<file path="src/rtl/uart_pkg.sv">
// Shared UART definitions: transmit state encoding and the configuration
// encoding used by both the transmit and receive paths.
package uart_pkg;

   localparam int UART_BYTE_W        = 8;
   localparam int UART_MIN_DATA_BITS = 5;

   // Parity seed encoding (i_parity)
   localparam logic PARITY_EVEN = 1'b0;
   localparam logic PARITY_ODD  = 1'b1;

   // Data-bit encoding (i_data_bits = number of data bits minus 5)
   localparam logic [1:0] DATA_BITS_5 = 2'd0;
   localparam logic [1:0] DATA_BITS_6 = 2'd1;
   localparam logic [1:0] DATA_BITS_7 = 2'd2;
   localparam logic [1:0] DATA_BITS_8 = 2'd3;

   // Stop-bit encoding (i_stop_bits)
   localparam logic STOP_BITS_1 = 1'b0;
   localparam logic STOP_BITS_2 = 1'b1;

   typedef enum logic [2:0] {
      IDLE        = 3'd0,
      SEND_START  = 3'd1,
      SEND_DATA   = 3'd2,
      SEND_PARITY = 3'd3,
      SEND_STOP0  = 3'd4,
      SEND_STOP1  = 3'd5
   } tx_state_t;

   // Index of the last data bit of a frame for a given data-bit encoding.
   function automatic logic [2:0] last_bit_index(input logic [1:0] data_bits);
      return 3'(UART_MIN_DATA_BITS - 1) + {1'b0, data_bits};
   endfunction

endpackage

</file>
<file path="src/rtl/uart_tx_if.sv">
// Byte-write side of the UART transmitter: the register block pushes bytes
// and observes FIFO status and overflow through this bundle.
interface uart_tx_if;
   import uart_pkg::*;

   logic                   i_fifo_wr_en;
   logic [UART_BYTE_W-1:0] i_fifo_wr_data;
   logic                   o_fifo_full;
   logic                   o_fifo_empty;
   logic                   o_overflow_error;

   modport master (
      output i_fifo_wr_en,
      output i_fifo_wr_data,
      input  o_fifo_full,
      input  o_fifo_empty,
      input  o_overflow_error
   );

   modport slave (
      input  i_fifo_wr_en,
      input  i_fifo_wr_data,
      output o_fifo_full,
      output o_fifo_empty,
      output o_overflow_error
   );

endinterface

</file>
<file path="src/rtl/sync_fifo_fwft_with_clear.sv">
// Synchronous first-word-fall-through FIFO with a synchronous flush.
// The head entry is visible on o_rd_data whenever o_empty is low; a write
// while full is dropped, and a clear discards all entries.
module sync_fifo_fwft_with_clear #(
   parameter int DATA_WIDTH            = 8,
   parameter int DEPTH                 = 16,
   parameter int EXTRA_OUTPUT_REGISTER = 0
) (
   input  logic                  clk,
   input  logic                  rst_n,
   input  logic                  i_clear,
   input  logic                  i_wr_en,
   input  logic [DATA_WIDTH-1:0] i_wr_data,
   input  logic                  i_rd_en,
   output logic [DATA_WIDTH-1:0] o_rd_data,
   output logic                  o_full,
   output logic                  o_empty
);

   localparam int          AW      = $clog2(DEPTH);
   localparam logic [AW:0] PTR_ONE = {{AW{1'b0}}, 1'b1};

   logic [DATA_WIDTH-1:0] mem [DEPTH];
   logic [AW:0]           wr_ptr;
   logic [AW:0]           rd_ptr;
   logic [AW:0]           rd_ptr_nxt;
   logic                  wr_ok;
   logic                  rd_ok;

   // Pointers carry one wrap bit so full and empty are distinguishable.
   assign o_empty    = (wr_ptr == rd_ptr);
   assign o_full     = (wr_ptr[AW-1:0] == rd_ptr[AW-1:0]) && (wr_ptr[AW] != rd_ptr[AW]);
   assign wr_ok      = i_wr_en && !o_full && !i_clear;
   assign rd_ok      = i_rd_en && !o_empty;
   assign rd_ptr_nxt = rd_ptr + (rd_ok ? PTR_ONE : '0);

   // Pointer update; clear and reset both return the FIFO to empty.
   always_ff @(posedge clk) begin
      if (!rst_n || i_clear) begin
         wr_ptr <= '0;
         rd_ptr <= '0;
      end else begin
         if (wr_ok) begin
            wr_ptr <= wr_ptr + PTR_ONE;
         end
         rd_ptr <= rd_ptr_nxt;
      end
   end

   // Storage write; contents are data and need no reset.
   always_ff @(posedge clk) begin
      if (wr_ok) begin
         mem[wr_ptr[AW-1:0]] <= i_wr_data;
      end
   end

   generate
      if (EXTRA_OUTPUT_REGISTER == 0) begin : g_direct_out
         assign o_rd_data = mem[rd_ptr[AW-1:0]];
      end else begin : g_reg_out
         logic [DATA_WIDTH-1:0] rd_q;
         // Preload the next head, bypassing a write that lands on it.
         always_ff @(posedge clk) begin
            if (wr_ok && (wr_ptr[AW-1:0] == rd_ptr_nxt[AW-1:0])) begin
               rd_q <= i_wr_data;
            end else begin
               rd_q <= mem[rd_ptr_nxt[AW-1:0]];
            end
         end
         assign o_rd_data = rd_q;
      end
   endgenerate

endmodule

</file>
<file path="src/rtl/uart_tx.sv">
// UART transmitter: queues bytes in a FWFT FIFO and serialises each one as
// start bit, 5-8 data bits LSB first, optional parity and 1 or 2 stop bits,
// advancing one bit per baud strobe. Line, strobe enable and busy are
// registered straight from the next-state values.
module uart_tx
   import uart_pkg::*;
#(
   parameter int FIFO_DEPTH = 16
) (
   input  logic       clk,
   input  logic       rst_n,
   input  logic       i_parity,
   input  logic [1:0] i_data_bits,
   input  logic       i_stop_bits,
   input  logic       i_use_parity,
   input  logic       i_fifo_clear,
   uart_tx_if.slave   fifo_if,
   input  logic       i_tx_strb,
   output logic       o_tx_strb_en,
   output logic       o_uart_tx,
   output logic       o_busy
);

   tx_state_t              state_q,  state_nxt;
   logic [UART_BYTE_W-1:0] shreg_q,  shreg_nxt;
   logic                   acc_q,    acc_nxt;
   logic [2:0]             cnt_q,    cnt_nxt;
   logic [2:0]             last_q,   last_nxt;
   logic                   par_en_q, par_en_nxt;
   logic                   stop2_q,  stop2_nxt;
   logic                   tx_nxt;
   logic                   strb_en_nxt;
   logic                   ovf_q;

   logic                   fifo_rd_en;
   logic [UART_BYTE_W-1:0] fifo_rd_data;
   logic                   fifo_full;
   logic                   fifo_empty;

   sync_fifo_fwft_with_clear #(
      .DATA_WIDTH            (UART_BYTE_W),
      .DEPTH                 (FIFO_DEPTH),
      .EXTRA_OUTPUT_REGISTER (0)
   ) u_fifo (
      .clk       (clk),
      .rst_n     (rst_n),
      .i_clear   (i_fifo_clear),
      .i_wr_en   (fifo_if.i_fifo_wr_en),
      .i_wr_data (fifo_if.i_fifo_wr_data),
      .i_rd_en   (fifo_rd_en),
      .o_rd_data (fifo_rd_data),
      .o_full    (fifo_full),
      .o_empty   (fifo_empty)
   );

   assign fifo_if.o_fifo_full      = fifo_full;
   assign fifo_if.o_fifo_empty     = fifo_empty;
   assign fifo_if.o_overflow_error = ovf_q;

   // Frame sequencing: pop and latch configuration in IDLE, then walk the bits on each strobe.
   always_comb begin
      state_nxt  = state_q;
      shreg_nxt  = shreg_q;
      acc_nxt    = acc_q;
      cnt_nxt    = cnt_q;
      last_nxt   = last_q;
      par_en_nxt = par_en_q;
      stop2_nxt  = stop2_q;
      fifo_rd_en = 1'b0;

      case (state_q)
         IDLE: begin
            if (!fifo_empty) begin
               fifo_rd_en = 1'b1;
               shreg_nxt  = fifo_rd_data;
               last_nxt   = last_bit_index(i_data_bits);
               par_en_nxt = i_use_parity;
               stop2_nxt  = i_stop_bits;
               acc_nxt    = i_parity;
               state_nxt  = SEND_START;
            end
         end
         SEND_START: begin
            if (i_tx_strb) begin
               cnt_nxt   = 3'd0;
               state_nxt = SEND_DATA;
            end
         end
         SEND_DATA: begin
            if (i_tx_strb) begin
               acc_nxt   = acc_q ^ shreg_q[0];
               shreg_nxt = {1'b0, shreg_q[UART_BYTE_W-1:1]};
               cnt_nxt   = cnt_q + 3'd1;
               if (cnt_q == last_q) begin
                  state_nxt = par_en_q ? SEND_PARITY : SEND_STOP0;
               end
            end
         end
         SEND_PARITY: begin
            if (i_tx_strb) begin
               state_nxt = SEND_STOP0;
            end
         end
         SEND_STOP0: begin
            if (i_tx_strb) begin
               state_nxt = stop2_q ? SEND_STOP1 : IDLE;
            end
         end
         SEND_STOP1: begin
            if (i_tx_strb) begin
               state_nxt = IDLE;
            end
         end
         default: begin
            state_nxt = IDLE;
         end
      endcase
   end

   // Line level and strobe enable for the coming cycle; the enable is held
   // through the single IDLE cycle between back-to-back frames so the baud
   // counter keeps running.
   always_comb begin
      case (state_nxt)
         SEND_START:  tx_nxt = 1'b0;
         SEND_DATA:   tx_nxt = shreg_nxt[0];
         SEND_PARITY: tx_nxt = acc_nxt;
         default:     tx_nxt = 1'b1;
      endcase
      strb_en_nxt = (state_nxt != IDLE) ||
                    ((state_q != IDLE) && !fifo_empty && !i_fifo_clear);
   end

   // Control state and registered outputs.
   always_ff @(posedge clk) begin
      if (!rst_n) begin
         state_q      <= IDLE;
         o_uart_tx    <= 1'b1;
         o_tx_strb_en <= 1'b0;
         o_busy       <= 1'b0;
         ovf_q        <= 1'b0;
      end else begin
         state_q      <= state_nxt;
         o_uart_tx    <= tx_nxt;
         o_tx_strb_en <= strb_en_nxt;
         o_busy       <= (state_nxt != IDLE);
         ovf_q        <= fifo_if.i_fifo_wr_en && fifo_full;
      end
   end

   // Frame datapath and latched configuration; always loaded before use.
   always_ff @(posedge clk) begin
      shreg_q  <= shreg_nxt;
      acc_q    <= acc_nxt;
      cnt_q    <= cnt_nxt;
      last_q   <= last_nxt;
      par_en_q <= par_en_nxt;
      stop2_q  <= stop2_nxt;
   end

endmodule

</file>
<file path="src/flat_wrapper.sv">
// flat-port wrapper written by rule: the top's interface ports become plain ports
module uart_tx_flat import uart_pkg::*;
#(
   parameter int FIFO_DEPTH = 16
)
  (clk, rst_n, i_parity, i_data_bits, i_stop_bits, i_use_parity, i_fifo_clear, i_tx_strb, o_tx_strb_en, o_uart_tx, o_busy, fifo_if_i_fifo_wr_en, fifo_if_i_fifo_wr_data, fifo_if_o_fifo_full, fifo_if_o_fifo_empty, fifo_if_o_overflow_error);
  uart_tx_if fifo_if_i ();
  input  logic clk;
  input  logic rst_n;
  input  logic i_parity;
  input  logic [1:0] i_data_bits;
  input  logic i_stop_bits;
  input  logic i_use_parity;
  input  logic i_fifo_clear;
  input  logic i_tx_strb;
  output logic o_tx_strb_en;
  output logic o_uart_tx;
  output logic o_busy;
  input wire logic [$bits(fifo_if_i.i_fifo_wr_en)-1:0] fifo_if_i_fifo_wr_en;
  input wire logic [$bits(fifo_if_i.i_fifo_wr_data)-1:0] fifo_if_i_fifo_wr_data;
  output wire logic [$bits(fifo_if_i.o_fifo_full)-1:0] fifo_if_o_fifo_full;
  output wire logic [$bits(fifo_if_i.o_fifo_empty)-1:0] fifo_if_o_fifo_empty;
  output wire logic [$bits(fifo_if_i.o_overflow_error)-1:0] fifo_if_o_overflow_error;
  assign fifo_if_i.i_fifo_wr_en = fifo_if_i_fifo_wr_en;
  assign fifo_if_i.i_fifo_wr_data = fifo_if_i_fifo_wr_data;
  assign fifo_if_o_fifo_full = fifo_if_i.o_fifo_full;
  assign fifo_if_o_fifo_empty = fifo_if_i.o_fifo_empty;
  assign fifo_if_o_overflow_error = fifo_if_i.o_overflow_error;
  uart_tx #(.FIFO_DEPTH(FIFO_DEPTH)) u_core (.clk(clk), .rst_n(rst_n), .i_parity(i_parity), .i_data_bits(i_data_bits), .i_stop_bits(i_stop_bits), .i_use_parity(i_use_parity), .i_fifo_clear(i_fifo_clear), .fifo_if(fifo_if_i), .i_tx_strb(i_tx_strb), .o_tx_strb_en(o_tx_strb_en), .o_uart_tx(o_uart_tx), .o_busy(o_busy));
endmodule
</file>
<file path="config.mk">
export PLATFORM = asap7
export DESIGN_NAME = uart_tx_flat
export DESIGN_NICKNAME = d
export VERILOG_FILES = /design/src/rtl/uart_pkg.sv /design/src/rtl/uart_tx_if.sv /design/src/rtl/sync_fifo_fwft_with_clear.sv /design/src/rtl/uart_tx.sv /design/src/flat_wrapper.sv
export SDC_FILE = /design/constraint.sdc
export NUM_CORES = 1
export LEC_CHECK = 0
export BUFFER_PORTS_ARGS = -buffer_cell BUFx2_ASAP7_75t_R
export CORE_MARGIN = 1
export CORE_UTILIZATION = 55
export CORNER = WC
export CTS_BUF_LIST = BUFx8_ASAP7_75t_R
export DETAILED_ROUTE_END_ITERATION = 16
export MAX_ROUTING_LAYER = M5
export PLACE_DENSITY = 0.81
export SLEW_MARGIN = 20
export SYNTH_ARGS = -nofsm -noshare
export SYNTH_HDL_FRONTEND = slang
export SYNTH_HIERARCHICAL = 1
export SYNTH_MINIMUM_KEEP_SIZE = 0
export SYNTH_SLANG_ARGS = --single-unit
</file>
<file path="constraint.sdc">
# times in ps, capacitances in fF
create_clock -name clk -period 1030 [get_ports clk]
set_clock_uncertainty 5 [all_clocks]
set_input_delay 51.5 -clock clk [delete_from_list [all_inputs] [get_ports clk]]
set_output_delay 51.5 -clock clk [all_outputs]
set_load 0.5 [all_outputs]
</file>
After elaboration in Yosys (flattened, before gate mapping)

Memory sizes are Yosys's and may differ from the RTL's. A register that Yosys moved wholly into a read port is not among the register bits.
Cells that the tools add are included.

Register bits after elaboration: 34
Memory bits (writable): 128
Output and inout bits: 6
Memories: 1

Memory list:

| name              | depth | width | rd ports | clocked after memory_dff | wr ports | line                            | text |
|---|---|---|---|---|---|---|---|
| u_core.u_fifo.mem | 16    | 8     | 1        | 1                        | 1        | sync_fifo_fwft_with_clear.sv:23 | `logic [DATA_WIDTH-1:0] mem [DEPTH];` |

Add/subtract/negate cells: 4
Eq/ne operators: 15
Mux-type cells: 26
Bitwise operators: 2
Reductions and logical operators: 21

Operator list:

| operator              | number |
|---|---|
| $mux W3               | 11 |
| $pmux W3 S6           | 1 |
| $mux W8               | 2 |
| $pmux W8 S2           | 1 |
| $eq A3 B2 Y1 const B  | 4 |
| $logic_and A1 B1 Y1   | 7 |
| $mux W1               | 7 |
| $eq A3 B1 Y1 const B  | 2 |
| $eq A3 B3 Y1 const B  | 2 |
| $ne A2 B2 Y1 const B  | 3 |
| $pmux W3 S2           | 1 |
| $reduce_and A3 Y1     | 2 |
| $reduce_bool A3 Y1    | 2 |
| $add A5 B1 Y5         | 1 |
| $add A5 B1 Y5 const B | 1 |
| $eq A5 B5 Y1          | 1 |
| $eq A4 B4 Y1          | 1 |
| $logic_not A1 Y1      | 4 |
| $mux W4               | 1 |
| $reduce_bool A2 Y1    | 2 |
| $add A3 B1 Y3 const B | 1 |
| $add A3 B2 Y3 const A | 1 |
| $eq A3 B3 Y1          | 1 |
| $logic_not A3 Y1      | 1 |
| 7 further kinds       | 8 |

Depth between registers and ports, before layout

Gate-level depths: netlist of run 1.

Depth after elaboration: 7
Gate-level depth with buffers: 13

By module

The synthesis of run 1 kept the hierarchy.

By module, submodules not included:

| module                    | instances | cells an instance | area each (µm²) |
|---|---|---|---|
| sync_fifo_fwft_with_clear | 1         | 734               | 99.640 |
| uart_tx                   | 1         | 126               | 16.330 |

Worst setup path before layout of run 1

Ideal clock, no wire load.

Path type: reg2reg
Start: register u_core.u_fifo.rd_ptr[2]
End: register u_core.u_fifo.rd_ptr[4]
Setup time: 28.3 ps
Arrival: 578.5 ps
Slack: 418.2 ps
Cell stages (with the launch flop): 13
Clock period less this slack: 611.8 ps
Cells stage by stage: DFFHQNx1 XOR2x2 OR5x2 BUFx2 INVx1 INVx1 AND4x2 BUFx6f BUFx2 AND3x1 AND3x1 AND3x1 OA21x2

Cells in the longest elaborated chain, start to end: 6

Ends and longest elaborated chain:

| what                     | line                            | text |
|---|---|---|
| start, declared          | sync_fifo_fwft_with_clear.sv:25 | `logic [AW:0] rd_ptr;` |
| start signal, assigned   | sync_fifo_fwft_with_clear.sv:46 | `rd_ptr <= rd_ptr_nxt;` |
| $eq A5 B5 Y1             | sync_fifo_fwft_with_clear.sv:31 | `assign o_empty = (wr_ptr == rd_ptr);` |
| net fifo_if_o_fifo_empty | flat_wrapper.sv:22              | `output wire logic [$bits(fifo_if_i.o_fifo_empty)-1:0] fifo_if_o_fifo_empty;` |
| $mux W1                  | uart_tx.sv:73                   | `if (!fifo_empty) begin` |
| $mux W1                  | uart_tx.sv:71                   | `case (state_q)` |
| net u_core.fifo_rd_en    | uart_tx.sv:35                   | `logic fifo_rd_en;` |
| $logic_and A1 B1 Y1      | sync_fifo_fwft_with_clear.sv:34 | `assign rd_ok = i_rd_en && !o_empty;` |
| $mux W1                  | sync_fifo_fwft_with_clear.sv:35 | `assign rd_ptr_nxt = rd_ptr + (rd_ok ? PTR_ONE : '0);` |
| $add A5 B1 Y5            | sync_fifo_fwft_with_clear.sv:35 |  |

The timed path passes the listed nets, and every way through them passes these cells.
A chain may end at the register's enable or synchronous reset.

Final worst setup path of run 1

Start: register u_core.u_fifo.rd_ptr[0]
End: register u_core.o_uart_tx

Cells in the longest elaborated chain, start to end: 5

Ends and longest elaborated chain:

| what                                                | line                            | text |
|---|---|---|
| $eq A5 B5 Y1 (*)                                    | sync_fifo_fwft_with_clear.sv:31 |  |
| $mux W3                                             | uart_tx.sv:73                   |  |
| $pmux W3 S6                                         | uart_tx.sv:71                   |  |
| $eq A3 B2 Y1 / $eq A3 B1 Y1 (equally long branches) | uart_tx.sv:124                  | `case (state_nxt)` |
| $pmux W1 S3 (*)                                     | uart_tx.sv:124                  |  |
| end signal, assigned                                | uart_tx.sv:144                  | `o_uart_tx <= tx_nxt;` |
| end, declared                                       | uart_tx.sv:20                   | `output logic o_uart_tx,` |

Mark *: on every way between the ends. The rest lies on a longest branch, timed or not. The select of a mux whose other input is x is not followed.

==> results of run 1 <==
==> path summary, 6_finish.rpt <==
path                                      startpoint                          end  slack, ps  cells past startpoint
setup / recovery  u_core/u_fifo/rd_ptr[0]$_SDFF_PP0_  u_core/o_uart_tx$_SDFF_PN1_        316                      9
hold / removal                        i_data_bits[1]   u_core/last_q[1]$_DFFE_PP_         14                      3
setup reg to reg  u_core/u_fifo/rd_ptr[0]$_SDFF_PP0_  u_core/o_uart_tx$_SDFF_PN1_        316                      9
hold reg to reg             u_core/stop2_q$_DFFE_PP_     u_core/stop2_q$_DFFE_PP_         79                      1
==> power by group through the flow <==
stage,clock (mW),sequential [mW],combinational (mW)
2_1_floorplan,0,0.178,0.0358
3_3_place_gp,0,0.180,0.0380
3_5_place_dp,0,0.180,0.0387
4_1_cts,0.108,0.175,0.0390
5_1_grt,0.112,0.175,0.0411
6_report,0.107,0.175,0.0390
==> layout make-up <==
type                            count  area, um^2  area share
Clock inverter                      9       0.496     0.00428
Inverter                           66        2.99      0.0258
Multi-Input combinational cell    563        55.7       0.480
Tap cell                          106        3.09      0.0267
Timing Repair Buffer               32        2.84      0.0245
Clock buffer                       22        3.85      0.0332
Sequential cell                   161        47.0       0.405
==> worst reg2reg max path, stage delays in order, from the launching register on <==
cell and delay (ps):
DFFHQNx3 200, XOR2x2 86, OR5x2 47, INVx1 37, INVx1 20, AND4x2 102, OR2x2 85, NOR2x1 33
OR4x1 58, AO21x2 38
==> cells by family after synthesis <==
| logic type | synth area share |
|---|---|
| flops | 0.405 |
| simple gates | 0.251 |
| compound gates | 0.213 |
| buf+inv | 0.115 |
| xor+xnor | 0.0168 |
==> synth_stat cells, drive strengths merged, types with 13 or more instances <==
cell / n
NAND2: 101
NOR2: 141
AO33: 16
DFFHQN: 161
OA21: 15
AO21: 148
AND2: 15
OR4: 13
BUF: 70
INV: 66
OA211: 32
AND3: 25
==> state kept, by name (all words and copies together), names as in the netlist <==
signal and flops:
u_core/u_fifo/mem 128, u_core/shreg_q 8, u_core/u_fifo/rd_ptr 5, u_core/u_fifo/wr_ptr 5
u_core/cnt_q 3, u_core/state_q 3, u_core/last_q 2, u_core/acc_q 1
u_core/fifo_if.o_overflow_error 1, u_core/o_busy 1, u_core/o_tx_strb_en 1, u_core/o_uart_tx 1
u_core/par_en_q 1, u_core/stop2_q 1
==> what timing repair did <==
item	CTS	global route
endpoints found under the setup margin	0	0
resized for setup	0	0
setup buffers	0	0
hold endpoints to repair	8	0
hold buffers	5	0
==> layer usage <==
| layer | up-vias | global-route usage | routed length (um) |
|---|---|---|---|
| M1 | 2832 | - | - |
| M2 | 3680 | 0.209 | 803 |
| M3 | 307 | 0.179 | 945 |
| M4 | 33 | 0.0245 | 154 |
| M5 | 0 | 0.0190 | 29 |
| M6 | 0 | - | 0 |
| M7 | - | - | 0 |
==> per-stage QoR <==
stage | util | hold WS, ps | setup WS, ps | area [um^2] | instances
6_report | 0.560 | 13.7 | 316 | 116 | 959
5_1_grt | 0.560 | 7.65 | 289 | 116 | 959
4_1_cts | 0.560 | 12.2 | 315 | 116 | 959
3_5_place_dp | 0.537 | 77.5 | 320 | 111 | 923
3_3_place_gp | 0.534 | 77.2 | 326 | 111 | 920
2_1_floorplan | - | 49.4 | 418 | 116 | 860
==> metrics.cfg, run 1 <==
[clock_tree]
path_clk_slew_ps = 25
cts.sinks = 161
cts-root-buf = BUFx8
htree_levels = 4
clk_path_buf_depth = 2
cts_buffers = 17
clk_latency_ps = 92
cts_tree = done

[job]
maxCapViolCount = 0

[yosys]
synthesis.nets = 878
synth_top_area_cell = DFFHQNx1
yosys_warnings = 34
async_flop_share = 0
synth.top_cell.area_share = 0.405
netlist_instances = 860
synthTopCellsByArea = DFFHQNx1 40%, AO21x2 11%, NOR2x1 11%
dominantRegCellSynth = DFFHQNx1
avgSynthCellArea_um2 = 0.135
synth-seq-area-share = 0.405
ys_ff_latch = 161
synth.cell_area_um2 = 116
yosys.cell_types.count = 37

[final_layout]
n_fill_cell = 1031
mostFrequentLayoutCells = 160 x DFFHQNx1, 141 x NOR2x1, 122 x AO21x2
syn2layout_area_growth_pct = -0.0121
drive_above_1_share = 0.347
layout.nets = 859
antenna_cells = 0
mostFrequentLayoutCell = DFFHQNx1

[global_route]
grt_first_pass_wirelength_um = 3040
grt_usage = 0.115
grt_pass1_vias = 6218
gr-total-overflow = 0
grt_max_degree = 44

[worst_setup_path]
required_ps = 1111
crit_family = simple AND/OR/NAND/NOR gates
slowest_stage = DFFHQNx3
cp.arrival_ps = 795
crit_path_max_incr_delay_ps = 200
crit_chain = XOR2x2 > OR5x2 > INVx1 > INVx1 > AND4x2 > OR2x2 > NOR2x1 > OR4x1 > AO21x2
path_max_fanout = 43
setup.worst_path.class = register to register
start_kind = register
end_kind = register
cp_num_buf_inv = 2
crit_top_cell = INVx1

[sta]
maxSlewViolCount = 0
setup_viol_count_final = 0
rsz0062_at_grt = no
fmax_ghz = 1.40
period_share = 0.693
hold_violations = 0
worst_pin_slew_ps = 246
fin_tns_setup_ps = 0
slew_headroom = 0.231
layout_min_cycle_time_ps = 714

[power_and_ir_drop]
combinationalPowerShare = 0.122
clockPowerShare = 0.334
p_int_mw = 0.245
p_sw_mw = 0.0743
power.leakage_nw = 1470
seqPwrFrac = 0.544
vdd_ir_drop_max_uv = 1320
total_power_mw = 0.321
power_density_nw_per_um2 = 2770
switching_share = 0.231

[placed_design]
hpwlAfterDp_um = 1270
port-buffer-count = 23
gp_congestion = 0.603

[route]
ant_nets = 0
vias_per_cell = 7.14
first_iter_violations = 156
dr.pass1.iters = 4
routedWlPerCell_um = 2.01
vias = 6852
drcViolationCount = 0
wl_um = 1930

[floorplanning]
ios = 24
dieArea_um2 = 273
die_x_um = 16.5
rows = 53
initial_core_util = 0.560
core_area_um2 = 207
die-height_um = 16.5

[hold_path]
min_path_type = input port to register

[run_status]
status = finished clean

Note: power is estimated with default switching activity, not from simulation.
==> run 2, diff against run 1 <==
--- a/config.mk
+++ b/config.mk
@@ -5,6 +5,7 @@
 export SDC_FILE = /design/constraint.sdc
 export NUM_CORES = 1
 export LEC_CHECK = 0
+export ABC_AREA = 1
 export BUFFER_PORTS_ARGS = -buffer_cell BUFx2_ASAP7_75t_R
 export CORE_MARGIN = 1
 export CORE_UTILIZATION = 55
@@ -12,7 +13,7 @@
 export CTS_BUF_LIST = BUFx8_ASAP7_75t_R
 export DETAILED_ROUTE_END_ITERATION = 16
 export MAX_ROUTING_LAYER = M5
-export PLACE_DENSITY = 0.81
+export PLACE_DENSITY = 0.84
 export SLEW_MARGIN = 20
 export SYNTH_ARGS = -nofsm -noshare
 export SYNTH_HDL_FRONTEND = slang
==> constraint.sdc (replaced) <==
# times in ps, capacitances in fF
create_clock -name clk -period 585 [get_ports clk]
set_clock_uncertainty 5 [all_clocks]
set_input_delay 29.25 -clock clk [delete_from_list [all_inputs] [get_ports clk]]
set_output_delay 29.25 -clock clk [all_outputs]
set_load 0.5 [all_outputs]
==> run 2 against run 1 <==
  * Wire length up 39%
  * Die area up 7.8%
  * Via count up 37%
  * Critical path depth up 4
  * Critical endpoint is now u_core/u_fifo/rd_ptr[3]$_SDFF_PP0_
  * Largest cell class unchanged
==> metrics.cfg, run 2 <==
[sta]
period_share = 0.951
rsz0062_at_grt = no
holdWs_ps = 9.12
setup_viol_count_final = 0
fin_tns_setup_ps = 0
layout_min_cycle_time_ps = 556
worst_pin_slew_ps = 205
fmax_ghz = 1.80
maxSlewViolCount = 0
hold_violations = 0
fin_ws_ps = 29.0
slew_headroom = 0.358

[yosys]
netlist_instances = 1028
yosys.cell_types.count = 33
dominantRegCellSynth = DFFHQNx1
synth-seq-area-share = 0.372
synth.cell_area_um2 = 126
yosys_warnings = 34
synth.top_cell.area_share = 0.372
yosysMostFrequentCell = AO21x1
yosys-top-cells-count = 298 x AO21x1, 161 x DFFHQNx1, 142 x NAND2x1
synthesis.nets = 1046
synthTopCellsByArea = DFFHQNx1 37%, AO21x1 21%, NAND2x1 9.8%
synth_top_area_cell = DFFHQNx1
ys_ff_latch = 161
async_flop_share = 0
avgSynthCellArea_um2 = 0.123

[worst_setup_path]
start_kind = register
required_ps = 650
setup.worst_path.class = register to register
crit_path_max_incr_delay_ps = 110
timing.rr.end = u_core/u_fifo/rd_ptr[3]$_SDFF_PP0_
critPathLaunch = u_core/u_fifo/rd_ptr[0]$_SDFF_PP0_
reg2reg_slack_ps = 29
crit_top_cell = NOR2x1
r2r_start = u_core/u_fifo/rd_ptr[0]$_SDFF_PP0_
slowest_stage = DFFHQNx3
cp.arrival_ps = 621
path_max_fanout = 13
cp_num_buf_inv = 3
crit_chain = XOR2x2 > NOR2x1 > NAND2x1 > NOR2x1 > INVx1 > NAND2x2 > INVx3 > INVx1 > AOI21x1 > NAND3x1 > NOR2x1 > NOR2x1 > NOR2x1
r2r.worst_path.cells = 13
end_kind = register
crit_family = simple AND/OR/NAND/NOR gates

[placed_design]
dpl_cell_area_um2 = 127
gp_congestion = 0.626
dp_worst_setup_slack_ps = 36.3
hpwlAfterDp_um = 1710
dp_cells = 1120
port-buffer-count = 23

[hold_path]
hold_depth = 3
min_to = u_core/cnt_q[2]$_SDFFCE_PN0P_
min_from = i_tx_strb
min_path_type = input port to register

[clock_tree]
clk_path_buf_depth = 2
cts.sinks = 161
cts-root-buf = BUFx8
cts_tree = done
cts-resized-gates = 0
path_clk_slew_ps = 27
cts_buffers = 17
clk_latency_ps = 94
htree_levels = 4

[power_and_ir_drop]
vdd_ir_drop_max_uv = 1920
power.leakage_nw = 1680
total_power_mw = 0.579
power_density_nw_per_um2 = 4330

[route]
drcViolationCount = 0
vias_per_cell = 7.94
vias = 9364
dr.pass1.iters = 4
wl_um = 2680
routedWlPerCell_um = 2.27
first_iter_violations = 149
ant_nets = 0

[floorplanning]
ios = 24
rows = 55
die-height_um = 17.2
die_x_um = 17.2
core_area_um2 = 225
initial_core_util = 0.562
dieArea_um2 = 294

[final_layout]
n_fill_cell = 1087
antenna_cells = 0
multi_input_area_um2 = 68.1
mostFrequentLayoutCells = 297 x AO21x1, 159 x DFFHQNx1, 142 x NAND2x1
mostFrequentLayoutCell = AO21x1
syn2layout_area_growth_pct = 5.77
final_cells = 1180
layout.nets = 1076
regArea_um2 = 47.0
drive_above_1_share = 0.179
finalInstanceArea_um2 = 134
fin_util = 0.595
largest_reg_flops = 128

[job]
maxCapViolCount = 0

[global_route]
grt_pass1_vias = 8351
grt_first_pass_wirelength_um = 4240
gr-total-overflow = 0
grt_usage = 0.142
grt_max_degree = 54

[run_status]
status = finished clean

run 2: layout make-up:
cell class              instances  share of cell area
clock buffers                  17              0.0223
flip-flops and latches        161               0.352
clock inverters                14              0.0117
repair buffers                 99              0.0572
well taps                     110              0.0240
inverters                      65              0.0233
multi-input cells             714               0.510
run 2: worst max path at each step:
| stage | depth (start not counted) | endpoint |
|---|---|---|
| global placement | 13 | u_core/u_fifo/rd_ptr[3]$_SDFF_PP0_ |
| finish | 13 | u_core/u_fifo/rd_ptr[3]$_SDFF_PP0_ |
| detailed placement | 13 | u_core/u_fifo/rd_ptr[3]$_SDFF_PP0_ |
| global route | 13 | u_core/u_fifo/rd_ptr[3]$_SDFF_PP0_ |
| CTS | 13 | u_core/u_fifo/rd_ptr[3]$_SDFF_PP0_ |
| floorplan | 14 | u_core/u_fifo/rd_ptr[3]$_SDFF_PP0_ |
run 2: per-layer routing:
| metal | share of wire | track usage | wire length [um] |
|---|---|---|---|
| M7 | 0 | - | 0 |
| M6 | 0 | - | 0 |
| M5 | 0.016 | 0.0180 | 42 |
| M4 | 0.13 | 0.0261 | 349 |
| M3 | 0.50 | 0.222 | 1330 |
| M2 | 0.36 | 0.265 | 953 |
run 2: report_power, final:
| part | internal [mW] | switching [mW] | leakage (nW) |
|---|---|---|---|
| Clock | 0.0857 | 0.100 | 73.4 |
| Sequential | 0.292 | 0.0134 | 515 |
| Combinational | 0.0393 | 0.0460 | 1090 |
| Total | 0.417 | 0.160 | 1680 |
run 2: logic make-up (layout without fill, tap and decap cells):
logic type / count (synthesis) / after routing / synth area share
XOR/XNOR: 12 / 12 / 0.0156
AND/OR/NAND/NOR: 364 / 364 / 0.280
flip-flops: 161 / 161 / 0.372
buffers and inverters: 153 / 195 / 0.0891
AO/OA/AOI/OAI: 338 / 338 / 0.244
run 2: timing repair:
action | 4_1_cts | 5_1_grt
setup buffers | 0 | 0
endpoints found under the hold margin | 19 | 0
hold buffers | 29 | 0
run 2: worst min-delay path, cell delays in order:
cell     delay [ps]
BUFx2            34
AO32x1           48
OAI21x1          16
==> run 3, diff against run 2 <==
--- a/config.mk
+++ b/config.mk
@@ -7,13 +7,14 @@
 export LEC_CHECK = 0
 export ABC_AREA = 1
 export BUFFER_PORTS_ARGS = -buffer_cell BUFx2_ASAP7_75t_R
+export CORE_ASPECT_RATIO = 0.75
 export CORE_MARGIN = 1
-export CORE_UTILIZATION = 55
+export CORE_UTILIZATION = 58
 export CORNER = WC
 export CTS_BUF_LIST = BUFx8_ASAP7_75t_R
 export DETAILED_ROUTE_END_ITERATION = 16
 export MAX_ROUTING_LAYER = M5
-export PLACE_DENSITY = 0.84
+export PLACE_DENSITY = 0.87
 export SLEW_MARGIN = 20
 export SYNTH_ARGS = -nofsm -noshare
 export SYNTH_HDL_FRONTEND = slang
==> run 3 against run 2 <==
  * Die area is 4.4% lower
  * Clock-buffer cell count stayed put
  * Global-route usage is 1.5 points higher
  * Critical path type unchanged
  * Largest cell class unchanged
==> metrics.cfg, run 3 (synthesis results as in run 2) <==
[sta]
holdWs_ps = 9.87
setup_viol_count_final = 0
fin_ws_ps = 15.2
fmax_ghz = 1.76
fin_tns_setup_ps = 0
rsz0062_at_grt = no
slew_headroom = 0.366
layout_min_cycle_time_ps = 570
hold_violations = 0
worst_pin_slew_ps = 203
period_share = 0.974
maxSlewViolCount = 0

[clock_tree]
cts_tree = done
htree_levels = 4
clk_path_buf_depth = 2
cts.sinks = 161
clk_latency_ps = 94
cts-root-buf = BUFx8
cts_buffers = 17
path_clk_slew_ps = 28
postCtsSetupBuffers = 0

[power_and_ir_drop]
power.leakage_nw = 1690
power_density_nw_per_um2 = 4400
switching_share = 0.285
vdd_ir_drop_max_uv = 1970
combinationalPowerShare = 0.149
p_int_mw = 0.421
total_power_mw = 0.592
seqPwrFrac = 0.517
p_sw_mw = 0.169
clockPowerShare = 0.334

[route]
vias = 9511
wl_m4_um = 433
dr.pass1.iters = 4
routedWlPerCell_um = 2.36
ant_nets = 0
wl_m2_um = 957
wl_um = 2760
vias_per_cell = 8.16
drcViolationCount = 0
first_iter_violations = 310
routed-wl-m3_um = 1320

[final_layout]
syn2layout_area_growth_pct = 6.57
drive_above_1_share = 0.185
mostFrequentLayoutCells = 297 x AO21x1, 159 x DFFHQNx1, 142 x NAND2x1
antenna_cells = 0
mostFrequentLayoutCell = AO21x1
layout.nets = 1077
largest_reg_flops = 128

[placed_design]
port-buffer-count = 23
dp_worst_setup_slack_ps = 27.3
hpwlAfterDp_um = 1750
gp_congestion = 0.645

[floorplanning]
die_x_um = 19.0
core_area_um2 = 216
ios = 24
die-height_um = 14.8
dieArea_um2 = 281
initial_core_util = 0.585
rows = 47

[worst_setup_path]
crit_chain = BUFx2 > XNOR2x1 > NAND2x1 > NOR2x1 > AO21x2 > BUFx2 > NOR2x2 > NOR2x1 > AO21x1
setup.worst_path.class = register to register
required_ps = 667
end_kind = register
cp.arrival_ps = 652
start_kind = register
slowest_stage = DFFHQNx3
path_max_fanout = 18
crit_path_max_incr_delay_ps = 117

[hold_path]
min_path_type = input port to register

[global_route]
grt.m2_usage = 0.296
gr-total-overflow = 0
grt_max_degree = 79
grt_first_pass_wirelength_um = 4310
busiest_layer = M2
grtUsagem3 = 0.239
grt_usage = 0.157
grt_pass1_vias = 8346
m4_usage = 0.0321

[run_status]
status = finished clean

[job]
maxCapViolCount = 0

[run 3: cell types whose count changed in the layout (fill, tap and decap cells not counted), sizes merged]
cell and delta:
BUF +1, CKINVDC +5, INV -4
[run 3: per-stage QoR]
stage | std cells | utilization | cell area [um^2]
after CTS | 1166 | 0.623 | 135
after floorplan | 1028 | - | 126
after global routing | 1166 | 0.623 | 135
final | 1166 | 0.623 | 135
after detailed placement | 1105 | 0.586 | 127
after global placement | 1105 | 0.586 | 127
[run 3: power by group through the flow]
stage          Sequential [mW]  Combinational, mW  Clock [mW]
4_1_cts                  0.306             0.0865       0.197
3_3_place_gp             0.315             0.0826           0
5_1_grt                  0.307             0.0916       0.206
3_5_place_dp             0.315             0.0835           0
2_1_floorplan            0.312             0.0785           0
6_report                 0.306             0.0880       0.198
[run 3: layout make-up]
cell class	instances	area, um^2
clock buffer	17	2.97
clock inverter	15	2.93
fill	973	81.3
inverter	65	3.12
multi-input combinational	714	68.1
sequential	161	47.0
tap	94	2.74
timing repair buffer	100	7.73
[run 3: per-layer routing]
layer  vias to the layer above  share of wire
M6                           0              0
M4                          53           0.16
M3                         851           0.48
M2                        5005           0.35
M5                           0          0.015
M7                           -              0
M1                        3602              -
[run 3: worst max-delay path: cells and delay by family, from the launching register on]
family,cells,cell delay (ps)
and+or+nand+nor,4,155
buffers and inverters,2,134
DFF,1,117
AOI/OAI and AO/OA,2,103
xor gates and xnor gates,1,41
[run 3: path summary, 6_finish.rpt]
kind                            slack [ps]                               start                                end  cells past startpoint
worst max-delay path                    15  u_core/u_fifo/rd_ptr[0]$_SDFF_PP0_  u_core/u_fifo/mem[3][3]$_DFFE_PP_                      9
worst min-delay path                    10                        i_use_parity          u_core/par_en_q$_DFFE_PP_                      4
worst max register to register          15  u_core/u_fifo/rd_ptr[0]$_SDFF_PP0_  u_core/u_fifo/mem[3][3]$_DFFE_PP_                      9
worst min register to register          80       u_core/cnt_q[2]$_SDFFCE_PN0P_      u_core/cnt_q[2]$_SDFFCE_PN0P_                      1
[run 3: timing repair]
action | 4_1_cts | 5_1_grt
gates resized for setup | 0 | 1
endpoints found under the hold margin | 19 | 0
setup endpoints to repair | 0 | 2
hold buffers | 29 | 0
